Note: the PDK is modified. The flow below ran on ASAP7 with modified .lib files, in which the cells' delays, pin capacitances and power were randomly rescaled. The results are therefore not those of the original ASAP7. The other PDK files (.lef, .gds, wire RC) are unchanged.

<file path="src/rtl/accel_pkg.sv">
// Shared types and constants for the mesh configuration path: loader states,
// configuration packet type, switch port encodings and the idle (NOP) word.
package accel_pkg;

  typedef logic [47:0] cfg_pkt_t;

  localparam cfg_pkt_t CFG_NOP = 48'h0;

  localparam logic [1:0] SOUTH = 2'd0;
  localparam logic [1:0] EAST  = 2'd1;
  localparam logic [1:0] NORTH = 2'd2;
  localparam logic [1:0] WEST  = 2'd3;

  typedef enum logic [2:0] {
    StIdle,
    StLoad,
    StDrain,
    StRun,
    StFin
  } loader_state_e;

  // Routing header of a configuration packet; 8'h00 addresses no tile.
  function automatic logic [7:0] cfg_hdr(input cfg_pkt_t pkt);
    return pkt[47:40];
  endfunction

endpackage

</file>
<file path="src/rtl/cfg_fifo.sv">
// First-word-fall-through buffer for configuration packets. Pointers carry an
// extra wrap bit so full and empty are distinguishable at equal indices.
module cfg_fifo
  import accel_pkg::*;
#(
  parameter int unsigned Depth = 4
) (
  input  logic     clk_i,
  input  logic     rst_ni,
  input  logic     push_i,
  input  cfg_pkt_t wdata_i,
  input  logic     pop_i,
  output cfg_pkt_t rdata_o,
  output logic     full_o,
  output logic     empty_o
);

  localparam int unsigned Aw = (Depth > 1) ? $clog2(Depth) : 1;

  cfg_pkt_t        mem_q [Depth];
  logic     [Aw:0] wr_ptr_q, wr_ptr_d;
  logic     [Aw:0] rd_ptr_q, rd_ptr_d;
  logic            do_push, do_pop;

  assign full_o  = (wr_ptr_q[Aw] != rd_ptr_q[Aw]) && (wr_ptr_q[Aw-1:0] == rd_ptr_q[Aw-1:0]);
  assign empty_o = (wr_ptr_q == rd_ptr_q);
  assign do_push = push_i & ~full_o;
  assign do_pop  = pop_i & ~empty_o;
  assign rdata_o = mem_q[rd_ptr_q[Aw-1:0]];

  always_comb begin
    wr_ptr_d = wr_ptr_q;
    rd_ptr_d = rd_ptr_q;
    if (do_push) wr_ptr_d = wr_ptr_q + 1'b1;
    if (do_pop)  rd_ptr_d = rd_ptr_q + 1'b1;
  end

  always_ff @(posedge clk_i or negedge rst_ni) begin
    if (!rst_ni) begin
      wr_ptr_q <= '0;
      rd_ptr_q <= '0;
    end else begin
      wr_ptr_q <= wr_ptr_d;
      rd_ptr_q <= rd_ptr_d;
    end
  end

  // Storage needs no reset: contents are only visible between the pointers.
  always_ff @(posedge clk_i) begin
    if (do_push) mem_q[wr_ptr_q[Aw-1:0]] <= wdata_i;
  end

endmodule

</file>
<file path="src/rtl/config_loader.sv">
// Streams buffered configuration packets into the mesh entry switch, drains,
// runs for a programmed cycle count and pulses done. Optional CONFIG_LOADER_ERR_EN
// adds a sticky err flag and suppresses packets with a zero routing header.
module config_loader
  import accel_pkg::*;
#(
  parameter int unsigned FIFO_DEPTH   = 4,
  parameter int unsigned CNT_W        = 8,
  parameter int unsigned DRAIN_CYCLES = 2,
  parameter logic [1:0]  ENTRY_PORT   = SOUTH
) (
  input  logic             clk,
  input  logic             reset,
  input  logic             start,
  input  logic [CNT_W-1:0] num_packets,
  input  logic [15:0]      run_cycles,
  input  logic             pkt_valid,
  output logic             pkt_ready,
  input  logic [47:0]      pkt_data,
  output logic             load,
  output logic [1:0]       in_flag,
  output logic [47:0]      cfg_word,
  output logic             busy,
`ifdef CONFIG_LOADER_ERR_EN
  output logic             err,
`endif
  output logic             done
);

  loader_state_e    state_q, state_d;
  logic [CNT_W-1:0] sent_q, sent_d;
  logic [CNT_W-1:0] num_q, num_d;
  logic [15:0]      run_q, run_d;
  logic [15:0]      tmr_q, tmr_d;
  logic             load_q, load_d;
  logic             busy_q, busy_d;
  logic             done_q, done_d;
  cfg_pkt_t         cfg_q, cfg_d;
  logic             err_q, err_d;

  logic     fifo_full, fifo_empty, fifo_pop;
  cfg_pkt_t fifo_rdata;

  cfg_fifo #(
    .Depth(FIFO_DEPTH)
  ) u_cfg_fifo (
    .clk_i  (clk),
    .rst_ni (reset),
    .push_i (pkt_valid & pkt_ready),
    .wdata_i(pkt_data),
    .pop_i  (fifo_pop),
    .rdata_o(fifo_rdata),
    .full_o (fifo_full),
    .empty_o(fifo_empty)
  );

  assign pkt_ready = reset & ~fifo_full;
  assign in_flag   = ENTRY_PORT;
  assign load      = load_q;
  assign cfg_word  = cfg_q;
  assign busy      = busy_q;
  assign done      = done_q;
`ifdef CONFIG_LOADER_ERR_EN
  assign err       = err_q;
`endif

  always_comb begin
    state_d  = state_q;
    sent_d   = sent_q;
    num_d    = num_q;
    run_d    = run_q;
    tmr_d    = tmr_q;
    err_d    = err_q;
    cfg_d    = CFG_NOP;
    fifo_pop = 1'b0;

    unique case (state_q)
      StIdle: begin
        if (start) begin
          num_d   = num_packets;
          run_d   = run_cycles;
          sent_d  = '0;
          tmr_d   = '0;
          state_d = (num_packets == '0) ? StDrain : StLoad;
        end
      end
      StLoad: begin
        if (sent_q == num_q) begin
          tmr_d   = '0;
          state_d = StDrain;
        end
      end
      StDrain: begin
        if (tmr_q == 16'(DRAIN_CYCLES - 1)) begin
          tmr_d   = '0;
          state_d = (run_q == '0) ? StFin : StRun;
        end else begin
          tmr_d = tmr_q + 16'd1;
        end
      end
      StRun: begin
        if (tmr_q + 16'd1 == run_q) begin
          state_d = StFin;
        end else begin
          tmr_d = tmr_q + 16'd1;
        end
      end
      StFin:   state_d = StIdle;
      default: state_d = StIdle;
    endcase

    // Popping on entry to each LOAD cycle keeps cfg_word aligned with load.
    fifo_pop = (state_d == StLoad) && !fifo_empty;
    if (fifo_pop) begin
      sent_d = sent_d + 1'b1;
      cfg_d  = fifo_rdata;
`ifdef CONFIG_LOADER_ERR_EN
      if (cfg_hdr(fifo_rdata) == 8'h00) begin
        cfg_d = CFG_NOP;
        err_d = 1'b1;
      end
`endif
    end

    load_d = (state_d == StLoad) || (state_d == StDrain);
    busy_d = (state_d != StIdle);
    done_d = (state_d == StFin);
  end

  always_ff @(posedge clk or negedge reset) begin
    if (!reset) begin
      state_q <= StIdle;
      sent_q  <= '0;
      num_q   <= '0;
      run_q   <= '0;
      tmr_q   <= '0;
      load_q  <= 1'b0;
      busy_q  <= 1'b0;
      done_q  <= 1'b0;
      cfg_q   <= CFG_NOP;
      err_q   <= 1'b0;
    end else begin
      state_q <= state_d;
      sent_q  <= sent_d;
      num_q   <= num_d;
      run_q   <= run_d;
      tmr_q   <= tmr_d;
      load_q  <= load_d;
      busy_q  <= busy_d;
      done_q  <= done_d;
      cfg_q   <= cfg_d;
      err_q   <= err_d;
    end
  end

endmodule

</file>
<file path="config.mk">
export PLATFORM = asap7
export DESIGN_NAME = config_loader
export DESIGN_NICKNAME = d
export VERILOG_FILES = /design/src/rtl/accel_pkg.sv /design/src/rtl/cfg_fifo.sv /design/src/rtl/config_loader.sv
export SDC_FILE = /design/constraint.sdc
export NUM_CORES = 1
export LEC_CHECK = 0
export BC_NLDM_LIB_FILES = /design/modified/asap7sc7p5t_AO_RVT_FF_nldm_211120.lib /design/modified/asap7sc7p5t_INVBUF_RVT_FF_nldm_220122.lib /design/modified/asap7sc7p5t_OA_RVT_FF_nldm_211120.lib /design/modified/asap7sc7p5t_SIMPLE_RVT_FF_nldm_211120.lib /design/modified/asap7sc7p5t_SEQ_RVT_FF_nldm_220123.lib
export BUFFER_PORTS_ARGS = -buffer_cell BUFx2_ASAP7_75t_R
export CAP_MARGIN = 20
export CORE_MARGIN = 1
export CORE_UTILIZATION = 35
export CORNER = BC
export DETAILED_ROUTE_END_ITERATION = 12
export GPL_ROUTABILITY_DRIVEN = 0
export HOLD_SLACK_MARGIN = 12.0
export PLACE_DENSITY = 0.61
export SETUP_SLACK_MARGIN = 40.0
export SYNTH_ARGS = -nofsm -noshare
export SYNTH_HDL_FRONTEND = slang
export SYNTH_SLANG_ARGS = --single-unit
</file>
<file path="constraint.sdc">
# times in ps, capacitances in fF
create_clock -name clk -period 410 [get_ports clk]
set_input_delay 20.5 -clock clk [delete_from_list [all_inputs] [get_ports clk]]
set_output_delay 20.5 -clock clk [all_outputs]
set_load 3 [all_outputs]
</file>
<file path="asap7_excerpts/config.mk">
# Some lines of asap7/config.mk
# The design's config.mk overrides what is set with ?=.
export DONT_USE_CELLS          = *x1p*_ASAP7* *xp*_ASAP7*
export DONT_USE_CELLS          += SDF* ICG*
export PLACE_DENSITY ?= 0.60
export MIN_ROUTING_LAYER       ?= M2
export MIN_CLK_ROUTING_LAYER   ?= M4
export MAX_ROUTING_LAYER       ?= M7
</file>
<file path="asap7_excerpts/tech.lef">
# Some lines of asap7/lef/asap7_tech_1x_201209.lef
LAYER M1
  TYPE ROUTING ;
  DIRECTION VERTICAL ;
  PITCH 0.036 ;
  WIDTH 0.018 ;
END M1
LAYER M2
  TYPE ROUTING ;
  DIRECTION HORIZONTAL ;
  WIDTH 0.018 ;
  PITCH 0.045 0.036 ;
END M2
LAYER M3
  TYPE ROUTING ;
  DIRECTION VERTICAL ;
  PITCH 0.036 ;
  WIDTH 0.018 ;
END M3
LAYER M4
  TYPE ROUTING ;
  DIRECTION HORIZONTAL ;
  PITCH 0.048 ;
  WIDTH 0.024 ;
END M4
LAYER M5
  TYPE ROUTING ;
  DIRECTION VERTICAL ;
  PITCH 0.048 ;
  WIDTH 0.024 ;
END M5
LAYER M6
  TYPE ROUTING ;
  DIRECTION HORIZONTAL ;
  PITCH 0.064 ;
  WIDTH 0.032 ;
END M6
LAYER M7
  TYPE ROUTING ;
  DIRECTION VERTICAL ;
  PITCH 0.064 ;
  WIDTH 0.032 ;
  TYPE ROUTING ;
  DIRECTION VERTICAL ;
END M7
# Some lines of asap7/lef/asap7sc7p5t_28_R_1x_220121a.lef
SITE asap7sc7p5t
  CLASS CORE ;
  SIZE 0.054 BY 0.270 ;
END asap7sc7p5t
</file>
<file path="asap7_excerpts/setRC.tcl">
# Some lines of asap7/setRC.tcl
# Resistance in kohm and capacitance in fF, per um of wire. Final timing uses extracted values instead.
set_layer_rc -layer M2 -resistance 4.62311E-02 -capacitance 1.84542E-01
set_layer_rc -layer M3 -resistance 3.63251E-02 -capacitance 1.53955E-01
set_layer_rc -layer M4 -resistance 2.03083E-02 -capacitance 1.89434E-01
set_layer_rc -layer M5 -resistance 1.93005E-02 -capacitance 1.71593E-01
set_layer_rc -layer M6 -resistance 1.18619E-02 -capacitance 1.76146E-01
set_layer_rc -layer M7 -resistance 1.25311E-02 -capacitance 1.47030E-01
set_wire_rc -signal -resistance 3.23151E-02 -capacitance 1.73323E-01
set_wire_rc -clock -resistance 5.13971E-02 -capacitance 1.44549E-01
</file>
<file path="asap7_excerpts/modified/cells.lib">
/* modified .lib: these are not the original PDK's values */
/* Excerpt of the modified library that the flow read. Cells: for some kinds of gate, the type with
   the most total area after synthesis of the first run. Some cells of the worst setup path after
   synthesis of the first run are included. Some of that path's arcs have their delay table, with
   only the index points near the path's slews and loads. Of an arc's conditions, only those that
   set its delay on the path are kept. The other tables are samples, cut to their first index
   points. All files have the units and conditions of the first. Other cells, attributes and tables
   are omitted. */
/* /design/modified/asap7sc7p5t_AO_RVT_FF_nldm_211120.lib (modified) */
library (asap7sc7p5t_AO_RVT_FF_nldm_211120) {
  delay_model : table_lookup;
  capacitive_load_unit (1,ff);
  leakage_power_unit : "1pW";
  time_unit : "1ps";
  voltage_unit : "1V";
  input_threshold_pct_fall : 50;
  input_threshold_pct_rise : 50;
  nom_voltage : 0.77;
  output_threshold_pct_fall : 50;
  output_threshold_pct_rise : 50;
  slew_lower_threshold_pct_fall : 10;
  slew_lower_threshold_pct_rise : 10;
  slew_upper_threshold_pct_fall : 90;
  slew_upper_threshold_pct_rise : 90;
  lu_table_template (delay_template_7x7_x1) {
    variable_1 : input_net_transition;
    variable_2 : total_output_net_capacitance;
  }
  power_lut_template (power_template_7x7_x1) {
    variable_1 : input_transition_time;
    variable_2 : total_output_net_capacitance;
  }
  cell (AO21x1_ASAP7_75t_R) {
    area : 0.08748;
    leakage_power () {
      value : 104.159;
    }
    pin (Y) {
      direction : output;
      function : "(A1 * A2) + (B)";
      internal_power () {
        related_pin : "B";
        when : "(!A1 * !A2)";
        rise_power (power_template_7x7_x1) {
          index_1 ("5, 10, 20");
          index_2 ("0.72, 1.44, 2.88");
          values ( \
            "0.0934222, 0.0978173, 0.101629", \
            "0.0889365, 0.092553, 0.096498", \
            "0.08631, 0.0895883, 0.0937545" \
          );
        }
      }
    }
    pin (A1) {
      direction : input;
      capacitance : 0.936212;
    }
    pin (A2) {
      direction : input;
      capacitance : 0.957601;
    }
    pin (B) {
      direction : input;
      capacitance : 0.958039;
    }
  }
  cell (AO21x2_ASAP7_75t_R) {
    area : 0.10206;
    pin (Y) {
      direction : output;
      function : "(A1 * A2) + (B)";
      timing () {
        related_pin : "A2";
        timing_sense : positive_unate;
        timing_type : combinational;
        cell_fall (delay_template_7x7_x1) {
          index_1 ("20, 40");
          index_2 ("5.76, 11.52, 23.04");
          values ( \
            "31.5147, 39.6958, 55.188", \
            "37.1699, 45.5392, 61.0565" \
          );
        }
      }
    }
    pin (A1) {
      direction : input;
      capacitance : 0.935649;
    }
    pin (A2) {
      direction : input;
      capacitance : 0.959693;
    }
    pin (B) {
      direction : input;
      capacitance : 0.960075;
    }
  }
}
/* /design/modified/asap7sc7p5t_INVBUF_RVT_FF_nldm_220122.lib (modified) */
library (asap7sc7p5t_INVBUF_RVT_FF_nldm_211120) {
  lu_table_template (delay_template_7x7_x1) {
    variable_1 : input_net_transition;
    variable_2 : total_output_net_capacitance;
  }
  cell (BUFx2_ASAP7_75t_R) {
    area : 0.0729;
    leakage_power () {
      value : 66.1037;
    }
    pin (Y) {
      direction : output;
      function : "A";
    }
    pin (A) {
      direction : input;
      capacitance : 0.663598;
    }
  }
  cell (BUFx5_ASAP7_75t_R) {
    area : 0.11664;
    pin (Y) {
      direction : output;
      function : "A";
      timing () {
        related_pin : "A";
        timing_sense : positive_unate;
        timing_type : combinational;
        cell_fall (delay_template_7x7_x1) {
          index_1 ("5, 10, 20, 40");
          index_2 ("11.52, 23.04");
          values ( \
            "21.6655, 27.6462", \
            "23.2561, 29.244", \
            "26.6513, 32.6271", \
            "32.6071, 38.621" \
          );
        }
      }
    }
    pin (A) {
      direction : input;
      capacitance : 0.79764;
    }
  }
  cell (INVx1_ASAP7_75t_R) {
    area : 0.04374;
    leakage_power () {
      value : 29.0284;
    }
    pin (Y) {
      direction : output;
      function : "!A";
      timing () {
        related_pin : "A";
        timing_sense : negative_unate;
        timing_type : combinational;
        cell_rise (delay_template_7x7_x1) {
          index_1 ("5, 10, 20");
          index_2 ("0.72, 1.44");
          values ( \
            "5.66287, 7.81609", \
            "7.27438, 9.64965", \
            "9.55497, 12.7101" \
          );
        }
      }
    }
    pin (A) {
      direction : input;
      capacitance : 0.840971;
    }
  }
}
/* /design/modified/asap7sc7p5t_OA_RVT_FF_nldm_211120.lib (modified) */
library (asap7sc7p5t_OA_RVT_FF_nldm_211120) {
  lu_table_template (delay_template_7x7_x1) {
    variable_1 : input_net_transition;
    variable_2 : total_output_net_capacitance;
  }
  cell (OA211x2_ASAP7_75t_R) {
    area : 0.11664;
    leakage_power () {
      value : 107.673;
    }
    pin (Y) {
      direction : output;
      function : "(A1 * B * C) + (A2 * B * C)";
      timing () {
        related_pin : "A1";
        timing_sense : positive_unate;
        timing_type : combinational;
        cell_rise (delay_template_7x7_x1) {
          index_1 ("5, 10, 20");
          index_2 ("1.44, 2.88, 5.76");
          values ( \
            "23.8116, 27.3595, 33.2193", \
            "25.5578, 28.988, 34.876", \
            "28.9199, 32.4334, 38.2992" \
          );
        }
      }
    }
    pin (A1) {
      direction : input;
      capacitance : 0.600694;
    }
    pin (A2) {
      direction : input;
      capacitance : 0.633165;
    }
    pin (B) {
      direction : input;
      capacitance : 0.485089;
    }
    pin (C) {
      direction : input;
      capacitance : 0.49646;
    }
  }
}
/* /design/modified/asap7sc7p5t_SIMPLE_RVT_FF_nldm_211120.lib (modified) */
library (asap7sc7p5t_SIMPLE_RVT_FF_nldm_250407) {
  lu_table_template (delay_template_7x7) {
    variable_1 : input_net_transition;
    variable_2 : total_output_net_capacitance;
  }
  power_lut_template (power_template_7x7) {
    variable_1 : input_transition_time;
    variable_2 : total_output_net_capacitance;
  }
  cell (AND3x1_ASAP7_75t_R) {
    area : 0.08748;
    cell_leakage_power : 92.2097;
    leakage_power () {
      value : 92.2097;
    }
    pin (Y) {
      direction : output;
      function : "(A * B * C)";
      timing () {
        related_pin : "A";
        timing_sense : positive_unate;
        timing_type : combinational;
        cell_rise (delay_template_7x7) {
          index_1 ("5, 10");
          index_2 ("0.72, 1.44, 2.88");
          values ( \
            "20.3637, 23.6733, 29.3247", \
            "21.9871, 25.2783, 30.9209" \
          );
        }
      }
    }
    pin (A) {
      direction : input;
      capacitance : 0.901584;
    }
    pin (B) {
      direction : input;
      capacitance : 0.845177;
    }
    pin (C) {
      direction : input;
      capacitance : 0.890675;
    }
  }
  cell (NAND2x1_ASAP7_75t_R) {
    area : 0.08748;
    cell_leakage_power : 80.3251;
    leakage_power () {
      value : 80.3251;
    }
    pin (Y) {
      direction : output;
      function : "(!A) + (!B)";
    }
    pin (A) {
      direction : input;
      capacitance : 1.60768;
    }
    pin (B) {
      direction : input;
      capacitance : 1.61002;
    }
  }
  cell (NAND2x2_ASAP7_75t_R) {
    area : 0.1458;
    pin (Y) {
      direction : output;
      function : "(!A) + (!B)";
      timing () {
        related_pin : "B";
        timing_sense : negative_unate;
        timing_type : combinational;
        cell_rise (delay_template_7x7) {
          index_1 ("10, 20, 40");
          index_2 ("1.44, 2.88, 5.76, 11.52");
          values ( \
            "11.6468, 14.7616, 20.6557, 32.1016", \
            "14.9503, 19.0583, 25.6045, 37.0881", \
            "19.8019, 25.1414, 33.734, 47.1936" \
          );
        }
      }
    }
    pin (A) {
      direction : input;
      capacitance : 3.12764;
    }
    pin (B) {
      direction : input;
      capacitance : 3.31042;
    }
  }
  cell (NOR2x1_ASAP7_75t_R) {
    area : 0.08748;
    cell_leakage_power : 54.5888;
    leakage_power () {
      value : 54.5888;
    }
    pin (Y) {
      direction : output;
      function : "(!A * !B)";
      internal_power () {
        related_pin : "B";
        rise_power (power_template_7x7) {
          index_1 ("5, 10, 20");
          index_2 ("0.72, 1.44");
          values ( \
            "0.390461, 0.399484", \
            "0.380428, 0.387911", \
            "0.378655, 0.382452" \
          );
        }
      }
    }
    pin (A) {
      direction : input;
      capacitance : 1.49253;
    }
    pin (B) {
      direction : input;
      capacitance : 1.51274;
    }
  }
  cell (NOR3x2_ASAP7_75t_R) {
    area : 0.2916;
    pin (Y) {
      direction : output;
      function : "(!A * !B * !C)";
      timing () {
        related_pin : "B";
        timing_sense : negative_unate;
        timing_type : combinational;
        cell_rise (delay_template_7x7) {
          index_1 ("10, 20");
          index_2 ("5.76, 11.52");
          values ( \
            "24.0816, 35.8531", \
            "27.7286, 39.5841" \
          );
        }
      }
    }
    pin (A) {
      direction : input;
      capacitance : 3.97364;
    }
    pin (B) {
      direction : input;
      capacitance : 3.88455;
    }
    pin (C) {
      direction : input;
      capacitance : 3.60568;
    }
  }
  cell (OR3x1_ASAP7_75t_R) {
    area : 0.08748;
    cell_leakage_power : 94.6487;
    leakage_power () {
      value : 94.6487;
    }
    pin (Y) {
      direction : output;
      function : "(A) + (B) + (C)";
    }
    pin (A) {
      direction : input;
      capacitance : 0.993616;
    }
    pin (B) {
      direction : input;
      capacitance : 0.932044;
    }
    pin (C) {
      direction : input;
      capacitance : 0.982327;
    }
  }
  cell (OR5x1_ASAP7_75t_R) {
    area : 0.11664;
    pin (Y) {
      direction : output;
      function : "(A) + (B) + (C) + (D) + (E)";
      timing () {
        related_pin : "B";
        timing_sense : positive_unate;
        timing_type : combinational;
        cell_fall (delay_template_7x7) {
          index_1 ("10, 20, 40");
          index_2 ("2.88, 5.76, 11.52");
          values ( \
            "38.0067, 46.7542, 61.9288", \
            "40.1272, 48.8931, 64.0728", \
            "44.3896, 53.1817, 68.4055" \
          );
        }
      }
    }
    pin (A) {
      direction : input;
      capacitance : 0.862357;
    }
    pin (B) {
      direction : input;
      capacitance : 0.794167;
    }
    pin (C) {
      direction : input;
      capacitance : 0.79112;
    }
    pin (D) {
      direction : input;
      capacitance : 0.791738;
    }
    pin (E) {
      direction : input;
      capacitance : 0.853706;
    }
  }
  cell (TIEHIx1_ASAP7_75t_R) {
    area : 0.04374;
    cell_leakage_power : 0.795658;
    leakage_power () {
      value : 0.795658;
    }
    pin (H) {
      direction : output;
      function : "1";
    }
  }
  cell (XNOR2x2_ASAP7_75t_R) {
    area : 0.16038;
    cell_leakage_power : 131.21;
    leakage_power () {
      value : 131.21;
    }
    pin (Y) {
      direction : output;
      function : "(A * B) + (!A * !B)";
      timing () {
        related_pin : "A";
        timing_sense : negative_unate;
        timing_type : combinational;
        when : "!B";
        cell_fall (delay_template_7x7) {
          index_1 ("40, 80");
          index_2 ("1.44, 2.88");
          values ( \
            "53.1921, 57.5283", \
            "60.7138, 65.0408" \
          );
        }
      }
    }
    pin (A) {
      direction : input;
      capacitance : 1.27704;
    }
    pin (B) {
      direction : input;
      capacitance : 1.19692;
    }
  }
}
/* /design/modified/asap7sc7p5t_SEQ_RVT_FF_nldm_220123.lib (modified) */
library (asap7sc7p5t_SEQ_RVT_FF_nldm_220123) {
  lu_table_template (delay_template_7x7) {
    variable_1 : input_net_transition;
    variable_2 : total_output_net_capacitance;
  }
  power_lut_template (passive_power_template_7x1) {
    variable_1 : input_transition_time;
  }
  cell (DFFASRHQNx1_ASAP7_75t_R) {
    area : 0.37908;
    pin (QN) {
      direction : output;
      function : "IQN";
      timing () {
        related_pin : "CLK";
        timing_sense : non_unate;
        timing_type : rising_edge;
        cell_fall (delay_template_7x7) {
          index_1 ("5, 10");
          index_2 ("1.44, 2.88, 5.76");
          values ( \
            "62.6831, 72.4727, 87.4043", \
            "65.0657, 74.8565, 89.7836" \
          );
        }
      }
    }
    pin (CLK) {
      direction : input;
      capacitance : 0.568562;
    }
    pin (D) {
      direction : input;
      capacitance : 0.704475;
    }
    pin (RESETN) {
      direction : input;
      capacitance : 0.907287;
    }
    pin (SETN) {
      direction : input;
      capacitance : 1.31584;
    }
    ff (IQN,IQNN) {
      clear : "!SETN";
      clocked_on : "CLK";
      next_state : "!D";
      preset : "!RESETN";
    }
  }
  cell (DFFHQNx1_ASAP7_75t_R) {
    area : 0.2916;
    leakage_power () {
      value : 217.005;
    }
    pin (QN) {
      direction : output;
      function : "IQN";
    }
    pin (CLK) {
      direction : input;
      capacitance : 0.589871;
      internal_power () {
        when : "(!D * !QN)";
        fall_power (passive_power_template_7x1) {
          index_1 ("5, 10");
          values ( \
            "0.540154, 0.535794" \
          );
        }
      }
    }
    pin (D) {
      direction : input;
      capacitance : 0.702125;
    }
    ff (IQN,IQNN) {
      clocked_on : "CLK";
      next_state : "!D";
    }
  }
}
</file>
Results with the modified .lib:
## Word level (Yosys, flattened, before mapping)

Memory sizes are Yosys's and may differ from the RTL's.
Index checks and enable logic that the tools add are counted.

- Flip-flop bits (word level): 108
- Bits in writable memories: 192
- Input port bits: 76
- Memories kept: 1

Memory list:

| memory | depth | bits a word | read ports | clocked after memory_dff | write ports | line | source |
|---|---|---|---|---|---|---|---|
| u_cfg_fifo.mem_q | 4 | 48 | 1 | 0 | 1 | cfg_fifo.sv:20 | `cfg_pkt_t mem_q [Depth];` |

- Add/subtract/negate cells: 4
- Equality and inequality tests: 15
- Multiplexer cells: 18
- Bitwise operators: 6
- Reduce and logical (&&, ||, !) cells: 11

Operators by type and width:

| operator | count |
|---|---|
| 16-bit two-way mux | 4 |
| 16-bit case mux with 4 select lines | 1 |
| 48-bit two-way mux | 1 |
| 8-bit two-way mux | 3 |
| 16-bit by 1-bit adder with 16-bit output (second input constant) | 1 |
| 16-bit by 1-bit equality test with 1-bit output (second input constant) | 1 |
| 16-bit equality test | 1 |
| 16-bit zero test | 1 |
| 3-bit two-way mux | 5 |
| 3-bit case mux with 4 select lines | 1 |
| 3-bit by 2-bit equality test with 1-bit output (second input constant) | 3 |
| 8-bit by 1-bit adder with 8-bit output (second input constant) | 1 |
| 8-bit equality test | 1 |
| 8-bit zero test | 1 |
| 3-bit by 1-bit adder with 3-bit output (second input constant) | 2 |
| 3-bit by 1-bit equality test with 1-bit output (second input constant) | 2 |
| 2-bit != test (second input constant) | 3 |
| 1-bit AND | 4 |
| 4-bit AND reduction | 1 |
| 4-bit nonzero test | 1 |
| 3-bit equality test | 1 |
| 3-bit equality test (second input constant) | 1 |
| 3-bit zero test | 1 |
| 3-bit nonzero test | 1 |
| 9 further kinds | 12 |

## Depth between registers and ports, before layout

Gate-level depths: netlist of the first run.

- Depth after elaboration: 8
- Depth in mapped cells: 11
- Depth with buffers taken out: 8

## Modules after synthesis

From an unflattened synthesis of the first run, not the netlist that was laid out.

- Cells, all modules: 1603
- Area, all modules: 210.594 sq um

Modules (own cells, without submodules):

| module | instances | cells each | area each (sq um) | seq. area each (sq um) |
|---|---|---|---|---|
| cfg_fifo | 1 | 1096 | 133.830 | 58.262 |
| config_loader | 1 | 507 | 76.764 | 38.287 |

## Worst setup path after synthesis of the first run

Ideal clock, no wire load.

- Kind: reg2reg
- Start: register tmr_q[4]
- End: register tmr_q[11]
- Setup time: 23.2 ps
- Arrival: 401.0 ps
- Path slack: -14.2 ps
- Stages on the path, launching flop included: 11
- Path through: DFFASRHQNx1 > OR5x1 > BUFx5 > NOR3x2 > XNOR2x2 > OR4x1 > OR5x1 > AO21x2 > NAND2x2 > BUFx6f > AO221x2

- Longest elaborated chain between the ends: 4

Ends and longest elaborated chain:

| item | line | source |
|---|---|---|
| from (decl) | config_loader.sv:34 | `logic [15:0] tmr_q, tmr_d;` |
| from (signal assigned) | config_loader.sv:147 | `tmr_q <= tmr_d;` |
| 16-bit by 1-bit adder with 16-bit output | config_loader.sv:98, config_loader.sv:102, config_loader.sv:105 |  |
| 16-bit equality test | config_loader.sv:102 | `if (tmr_q + 16'd1 == run_q) begin` |
| 2-bit != test (no source line) | n/a |  |
| 4-bit AND reduction (no source line) | n/a |  |

Parallel ways exist; a longest one is shown, timed or not. The select of a mux whose other input is x is not followed.
A chain may end at the register's enable or synchronous reset.

## Worst setup path after layout of the first run

- Start: register tmr_q[3]
- End: register tmr_q[6]

The elaborated chain is that of the path after synthesis.

## Cells and area after synthesis of the first run, for the excerpt's cell types

Cells by type:

| library cell | count | area of all instances (sq um) |
|---|---|---|
| DFFHQNx1 | 192 | 55.987 |
| DFFASRHQNx1 | 107 | 40.562 |
| AO21x1 | 227 | 19.858 |
| NOR2x1 | 220 | 19.246 |
| OA211x2 | 97 | 11.314 |
| NAND2x1 | 109 | 9.535 |
| INVx1 | 182 | 7.961 |
| BUFx2 | 96 | 6.998 |
| XNOR2x2 | 19 | 3.047 |
| AND3x1 | 20 | 1.750 |
| OR3x1 | 18 | 1.575 |
| OR5x1 | 7 | 0.816 |
| NOR3x2 | 2 | 0.583 |
| NAND2x2 | 1 | 0.146 |
| BUFx5 | 1 | 0.117 |
| AO21x2 | 1 | 0.102 |
| TIEHIx1 | 1 | 0.044 |
| types not in the excerpt (29) | 175 | 20.281 |
| all cells | 1475 | 199.921 |

## Worst setup path after synthesis of the first run, arc by arc

Ideal clock, no wire load.

- Kind: reg2reg
- Launch clock arrival: 0.0 ps

Arc by arc:

| library cell | pins | edge in and out | slew at the input (ps) | output load (fF) | cell delay (ps) |
|---|---|---|---|---|---|
| DFFASRHQNx1 | CLK to QN | rise to fall | 0.0 | 5.70 | 84.7 |
| OR5x1 | D to Y | fall to fall | 62.3 | 0.80 | 40.0 |
| BUFx5 | A to Y | fall to fall | 12.8 | 13.23 | 25.1 |
| NOR3x2 | B to Y | fall to rise | 18.2 | 5.99 | 27.5 |
| XNOR2x2 | A to Y | rise to fall | 47.3 | 0.93 | 53.0 |
| OR4x1 | B to Y | fall to fall | 13.7 | 0.79 | 26.5 |
| OR5x1 | B to Y | fall to fall | 10.6 | 3.43 | 39.8 |
| AO21x2 | A2 to Y | fall to fall | 26.0 | 6.47 | 34.2 |
| NAND2x2 | B to Y | fall to rise | 23.3 | 3.74 | 22.1 |
| BUFx6f | A to Y | rise to rise | 28.9 | 9.75 | 20.6 |
| AO221x2 | A2 to Y | rise to rise | 13.7 | 0.70 | 27.3 |

- Arrival: 401.0 ps
- Required time: 386.8 ps
- Path slack: -14.2 ps

Results with the modified .lib:
==> flow_metrics.py, run 1 <==
metrics = {
    "global_route": {
        "globalRoute.totalOverflow": 0,
        "grt_pass1_vias": 13765,
        "grt_pass1_wl_mm": 6.74,
        "grt_start_max_net_pins": 106,
        "grt.total_usage_pct": 7.56,
    },
    "route": {
        "wl_m4_um": 271,
        "wl_m2_mm": 1.68,
        "wl_m3_mm": 2.19,
        "drt-initial-drc-count": 348,
        "viasPerCell": 6.43,
        "drcViolationCount": 0,
        "vias": 14627,
        "avgRoutedWirePerCell_um": 1.88,
        "drtPass1Iterations": 4,
        "ant_nets": 0,
        "routed_wirelength_mm": 4.26,
    },
    "clock_network": {
        "numCtsBuffers": 17,
        "cts_tree": "built",
        "clk_latency_ps": 71,
        "cts_root_buffer": "BUFx8",
        "cts_num_sinks": 299,
        "clockBufferDepth": 3,
        "clk_pin_slew_ps": 17,
        "htree_levels": 1,
    },
    "sta": {
        "tightest_slew_ps": 277,
        "slew_headroom_pct": 13.4,
        "min_period_ps": 404,
        "hold_viol": 0,
        "fin_tns_setup_ps": 0,
        "setup_viol_count_final": 0,
        "skew_ps": 8.40,
        "post-route-period-util_pct": 98.5,
        "max_freq_mhz": 2480,
        "rsz0062_at_grt": "yes",
        "finalMaxSlewViolations": 0,
    },
    "critical_path": {
        "r2r_end": "tmr_q[6]$_DFFE_PN0P_",
        "path_max_fanout": 6,
        "critPathArrivalTime_ps": 450,
        "r2r-start": "tmr_q[3]$_DFFE_PN0P_",
        "cp-startpoint": "tmr_q[3]$_DFFE_PN0P_",
        "worst_ep_required_time_ps": 456,
        "endpoint": "tmr_q[6]$_DFFE_PN0P_",
        "cp-end-kind": "register",
        "reg2reg_depth": 10,
        "crit_type": "register to register",
        "cp-start-kind": "register",
        "r2r_setup_slack_ps": 6,
    },
    "cells_and_area": {
        "final_cells": 2274,
        "drive_above_1_share_pct": 40.9,
        "nets": 2163,
        "diodes": 0,
        "syn_to_final_growth_pct": 27.7,
        "fillers": 2770,
    },
    "place": {
        "hpwl_mm": 2.59,
        "dp.cells": 1849,
        "io_buffers": 127,
    },
    "logic_synthesis": {
        "synth.yosys.seq_area_share_pct": 48.3,
        "yosysMostFrequentCell": "AO21x1",
        "synthFlopType": "DFFHQNx1",
        "yosys.cell_types.count": 46,
        "synth.ff_latch_count": 299,
        "yosysTopAreaCell": "DFFHQNx1",
        "synthCells": 1475,
        "synth_top_area_share_pct": 28.0,
        "synthArstFlopShare_pct": 35.8,
        "yosys-top-cells-count": "227 x AO21x1, 220 x NOR2x1, 192 x DFFHQNx1, 182 x INVx1, 109 x NAND2x1",
        "ys_top_cells_by_area": "DFFHQNx1 28%, DFFASRHQNx1 20%, AO21x1 9.9%",
        "avgSynthCellArea_um2": 0.136,
        "yosys_warnings": 1,
        "synthesis.area_um2": 200,
    },
    "power": {
        "p_leak_uw": 0.161,
        "peakVddDrop_mv": 5.96,
        "p_per_area_nw_per_um2": 21900,
        "p_total_uw": 5590,
    },
    "run": {
        "max-cap-violations": 0,
    },
    "die": {
        "die_h_um": 25.9,
        "die_area_um2": 671,
        "fp-row-count": 88,
        "start_util_pct": 35.3,
        "core_um2": 567,
        "pin_count": 130,
        "die_w_um": 25.9,
    },
    "hold_path": {
        "holdCritPathClass": "primary input to register",
    },
    "run_status": {
        "status": "finished, final reports clean",
    },
}
-- placed cells by master (no fill, tap or decap), drive strengths merged, types with 7 or more instances in the layout --
master,Yosys,final
AND3,21,21
AOI21,7,7
NAND2,110,110
AO21,228,228
DFFHQN,192,192
NOR2,220,220
OR4,11,11
BUF,110,619
TIEHI,1,107
OA211,97,97
INV,182,187
XNOR2,21,21
AND4,8,8
XOR2,14,14
OR5,8,8
OR3,18,18
DFFASRHQN,107,107
AND2,19,19
OAI21,9,9
OA21,60,60
-- worst max-delay path, cell delays in order, from the launching register on --
cell         delay, ps
DFFASRHQNx1         81
OR4x2               47
BUFx6f              18
NOR3x2              16
XNOR2x2             49
OR4x1               29
OR5x1               32
AO21x2              32
NAND2x2             22
BUFx2               30
AO21x1              19
-- how the worst min path moves through the flow --
stage	startpoint	end	slack, ps	depth (start not counted)
2_1_floorplan	reset	busy$_DFF_PN0_	-6	0
3_3_place_gp	run_cycles[15]	run_q[15]$_DFFE_PN0P_	33	2
6_report	pkt_data[30]	u_cfg_fifo.mem_q[1][30]$_DFFE_PP_	15	6
4_1_cts	pkt_data[9]	u_cfg_fifo.mem_q[0][9]$_DFFE_PP_	12	6
5_1_grt	pkt_data[8]	u_cfg_fifo.mem_q[2][8]$_DFFE_PP_	12	6
3_5_place_dp	run_cycles[9]	run_q[9]$_DFFE_PN0P_	34	2
-- area by class of cell --
cell class | count | area, um2 | area share (%)
sequential | 299 | 96.5 | 37.8
multi-input combinational | 882 | 87.5 | 34.3
timing repair buffer | 596 | 46.8 | 18.3
inverter | 182 | 8.00 | 3.13
clock buffer | 23 | 5.60 | 2.19
tap | 176 | 5.13 | 2.01
tie | 109 | 4.77 | 1.87
clock inverter | 7 | 1.04 | 0.405
-- flip-flops by register name, summed over array words and instances (netlist names) --
name                 cells
u_cfg_fifo.mem_q       192
cfg_word                48
run_q                   16
tmr_q                   16
num_q                    8
sent_q                   8
u_cfg_fifo.rd_ptr_q      3
u_cfg_fifo.wr_ptr_q      3
state_q                  2
busy                     1
done                     1
load                     1
-- report_power, final --
part	internal [uW]	total, uW	leakage [uW]	switching (uW)
logic	1360	2890	0.0965	1520
clock network	316	755	0.00454	439
registers	1460	1950	0.0598	491
-- kinds of logic after synthesis --
group	synth area share, %
buffers and inverters	8.24
XOR/XNOR	2.82
other	0.0438
AND/OR/NAND/NOR	19.4
AO/OA/AOI/OAI	21.2
flip-flops	48.3
-- routing by layer --
metal | track usage, % | part of all wire, %
M2 | 17.3 | 39
M3 | 16.5 | 51
M4 | 1.25 | 6.4
M5 | 1.45 | 2.8
M6 | 0 | 0
M7 | 0 | 0
-- repair_timing --
action	in CTS	in global routing
pin swaps	3	3
gates cloned	1	0
setup buffers	8	16
endpoints found under the hold margin	328	2
hold buffers	369	1
endpoints found under the setup margin	17	25
-- stage by stage --
stage                     hold slack (ps)  cell area (um2)  setup slack (ps)  utilization (%)
after global routing                 12.0              255              3.00             45.0
after detailed placement             33.7              219             -13.7             38.6
final                                15.3              255              6.26             45.0
after global placement               33.4              219             -10.5             38.6
after floorplan                     -5.70              205             -9.39                -
after CTS                            12.1              253              11.2             44.7
No activity file was read; power rests on OpenSTA's default activity.
==> run 2, diff against run 1 <==
Settings changed: CORE_ASPECT_RATIO set to 0.75.
Results with the modified .lib:
==> flow_metrics.py, run 2 (synthesis gave the netlist of run 1 again) <==
metrics = {
    "place": {
        "dp.cells": 1862,
        "io_buffers": 127,
        "hpwl_mm": 2.64,
        "dp_slack_ps": -2.50,
    },
    "sta": {
        "slew_headroom_pct": 5.60,
        "post-route-period-util_pct": 97.2,
        "max_freq_mhz": 2510,
        "rsz0062_at_grt": "yes",
        "whs_ps": 15.3,
        "min_period_ps": 399,
        "worst_slack_ps": 11.3,
        "finalMaxSlewViolations": 0,
        "setup_viol_count_final": 0,
        "hold_viol": 0,
        "skew_ps": 8.87,
        "tightest_slew_ps": 302,
    },
    "critical_path": {
        "reg2reg_depth": 10,
        "path_max_fanout": 5,
        "r2r_setup_slack_ps": 11,
        "cp-start-kind": "register",
        "crit_type": "register to register",
        "max_stage_delay_ps": 78,
        "path_cells": "OR4x2, BUFx6f, NOR3x2, XNOR2x2, OR4x1, OR5x1, AO21x2, NAND2x2, BUFx6f, AO221x2",
        "slowest_stage": "DFFASRHQNx1",
        "critPathArrivalTime_ps": 448,
        "worst_ep_required_time_ps": 459,
        "crit_path_frequent_cell": "BUFx6f",
        "cp-end-kind": "register",
        "r2r_end": "tmr_q[7]$_DFFE_PN0P_",
        "r2r-start": "tmr_q[1]$_DFFE_PN0P_",
    },
    "clock_network": {
        "clk_latency_ps": 71,
        "cts_num_sinks": 299,
        "numCtsBuffers": 16,
        "cts_tree": "built",
        "clockBufferDepth": 3,
        "cts_root_buffer": "BUFx8",
        "htree_levels": 1,
        "clk_pin_slew_ps": 18,
    },
    "power": {
        "peakVddDrop_mv": 6.70,
        "p_leak_uw": 0.162,
        "p_per_area_nw_per_um2": 21900,
    },
    "die": {
        "die_h_um": 22.7,
        "pin_count": 130,
        "fp-row-count": 76,
        "start_util_pct": 35.4,
        "core_um2": 565,
        "die_area_um2": 672,
        "die_w_um": 29.6,
    },
    "hold_path": {
        "whs_path_depth": 7,
        "holdCritPathClass": "primary input to register",
        "hold_end": "run_q[7]$_DFFE_PN0P_",
        "hold_path_startpoint": "run_cycles[7]",
    },
    "cells_and_area": {
        "seqCellArea_um2": 96.5,
        "multiInputGateArea_um2": 87.6,
        "nets": 2150,
        "syn_to_final_growth_pct": 27.8,
        "final_common_cell": "BUFx2",
        "largest_register_ffs": 192,
        "layout_common_cells": "486 x BUFx2, 227 x AO21x1, 220 x NOR2x1",
        "fillers": 2743,
        "final_cells": 2275,
        "diodes": 0,
        "drive_above_1_share_pct": 40.6,
    },
    "route": {
        "avgRoutedWirePerCell_um": 1.94,
        "viasPerCell": 6.47,
        "ant_nets": 0,
        "routed_wirelength_mm": 4.42,
        "drcViolationCount": 0,
        "drt-initial-drc-count": 318,
        "vias": 14719,
        "drtPass1Iterations": 4,
    },
    "global_route": {
        "grt.total_usage_pct": 7.71,
        "grt_pass1_wl_mm": 6.76,
        "globalRoute.totalOverflow": 0,
        "grt_start_max_net_pins": 102,
        "grt_pass1_vias": 13624,
    },
    "run": {
        "max-cap-violations": 0,
    },
    "run_status": {
        "status": "finished, final reports clean",
    },
}
## run 2: cell types whose count changed in the layout (fill, tap and decap cells not counted), moves of 2 or more
cell     before  now
BUFx6f       27   25
BUFx8         5    3
BUFx2       500  486
BUFx16f      14   17
BUFx3        70   73
## run 2: layer usage
metal / routed length (um) / global-route usage [%] / up-vias
M3: 2080 / 15.5 / 713
M5: 139 / 1.62 / 0
M6: 0 / 0 / 0
M4: 349 / 1.72 / 134
M7: 0 / 0 / -
M1: - / - / 5892
M2: 1850 / 18.8 / 7980
## run 2: repair_timing
action | 4_1_cts | 5_1_grt
hold buffers | 349 | 8
gates resized for setup | 4 | 16
hold endpoints to repair | 249 | 15
endpoints found under the setup margin | 17 | 55
setup buffers | 11 | 14
gates cloned | 0 | 3
pin swaps | 3 | 4
## run 2: through the flow
stage                     TNS (ps)  total power (uW)  util [%]  cell area, um2
after global placement           0              4610      38.7             219
final                            0              5590      45.2             255
after floorplan              -28.1              4250         -             205
after global routing             0              5800      45.2             255
after CTS                        0              5520      44.6             252
after detailed placement     -6.99              4630      38.7             219
## run 2: worst max-delay path by stage
| stage | from | end | slack [ps] | cells after the start |
|---|---|---|---|---|
| global route | tmr_q[1]$_DFFE_PN0P_ | tmr_q[7]$_DFFE_PN0P_ | 6 | 10 |
| detailed placement | tmr_q[4]$_DFFE_PN0P_ | tmr_q[7]$_DFFE_PN0P_ | -2 | 10 |
| floorplan | tmr_q[4]$_DFFE_PN0P_ | tmr_q[11]$_DFFE_PN0P_ | -9 | 10 |
| global placement | tmr_q[4]$_DFFE_PN0P_ | tmr_q[14]$_DFFE_PN0P_ | 4 | 10 |
| CTS | tmr_q[1]$_DFFE_PN0P_ | tmr_q[7]$_DFFE_PN0P_ | 19 | 10 |
| finish | tmr_q[1]$_DFFE_PN0P_ | tmr_q[7]$_DFFE_PN0P_ | 11 | 10 |
## run 2: worst max-delay path, delay by kind of cell (launching register included)
| kind | cells | cell delay [ps] |
|---|---|---|
| XOR/XNOR | 1 | 48 |
| buffers and inverters | 2 | 38 |
| AO/OA/AOI/OAI | 2 | 61 |
| AND/OR/NAND/NOR | 5 | 147 |
| flip-flops | 1 | 78 |
## run 2: layout make-up
| cell class | instances | area share (%) |
|---|---|---|
| well taps | 191 | 2.18 |
| multi-input cells | 882 | 34.3 |
| clock buffers | 22 | 2.22 |
| repair buffers | 584 | 18.1 |
| clock inverters | 6 | 0.371 |
| inverters | 182 | 3.12 |
| flip-flops and latches | 299 | 37.8 |
| tie cells | 109 | 1.87 |
## run 2: where the power goes
| group | internal (uW) | switching [uW] | total (uW) |
|---|---|---|---|
| Clock | 321 | 443 | 763 |
| Sequential | 1460 | 494 | 1950 |
| Combinational | 1350 | 1520 | 2870 |
| Total | 3130 | 2460 | 5590 |
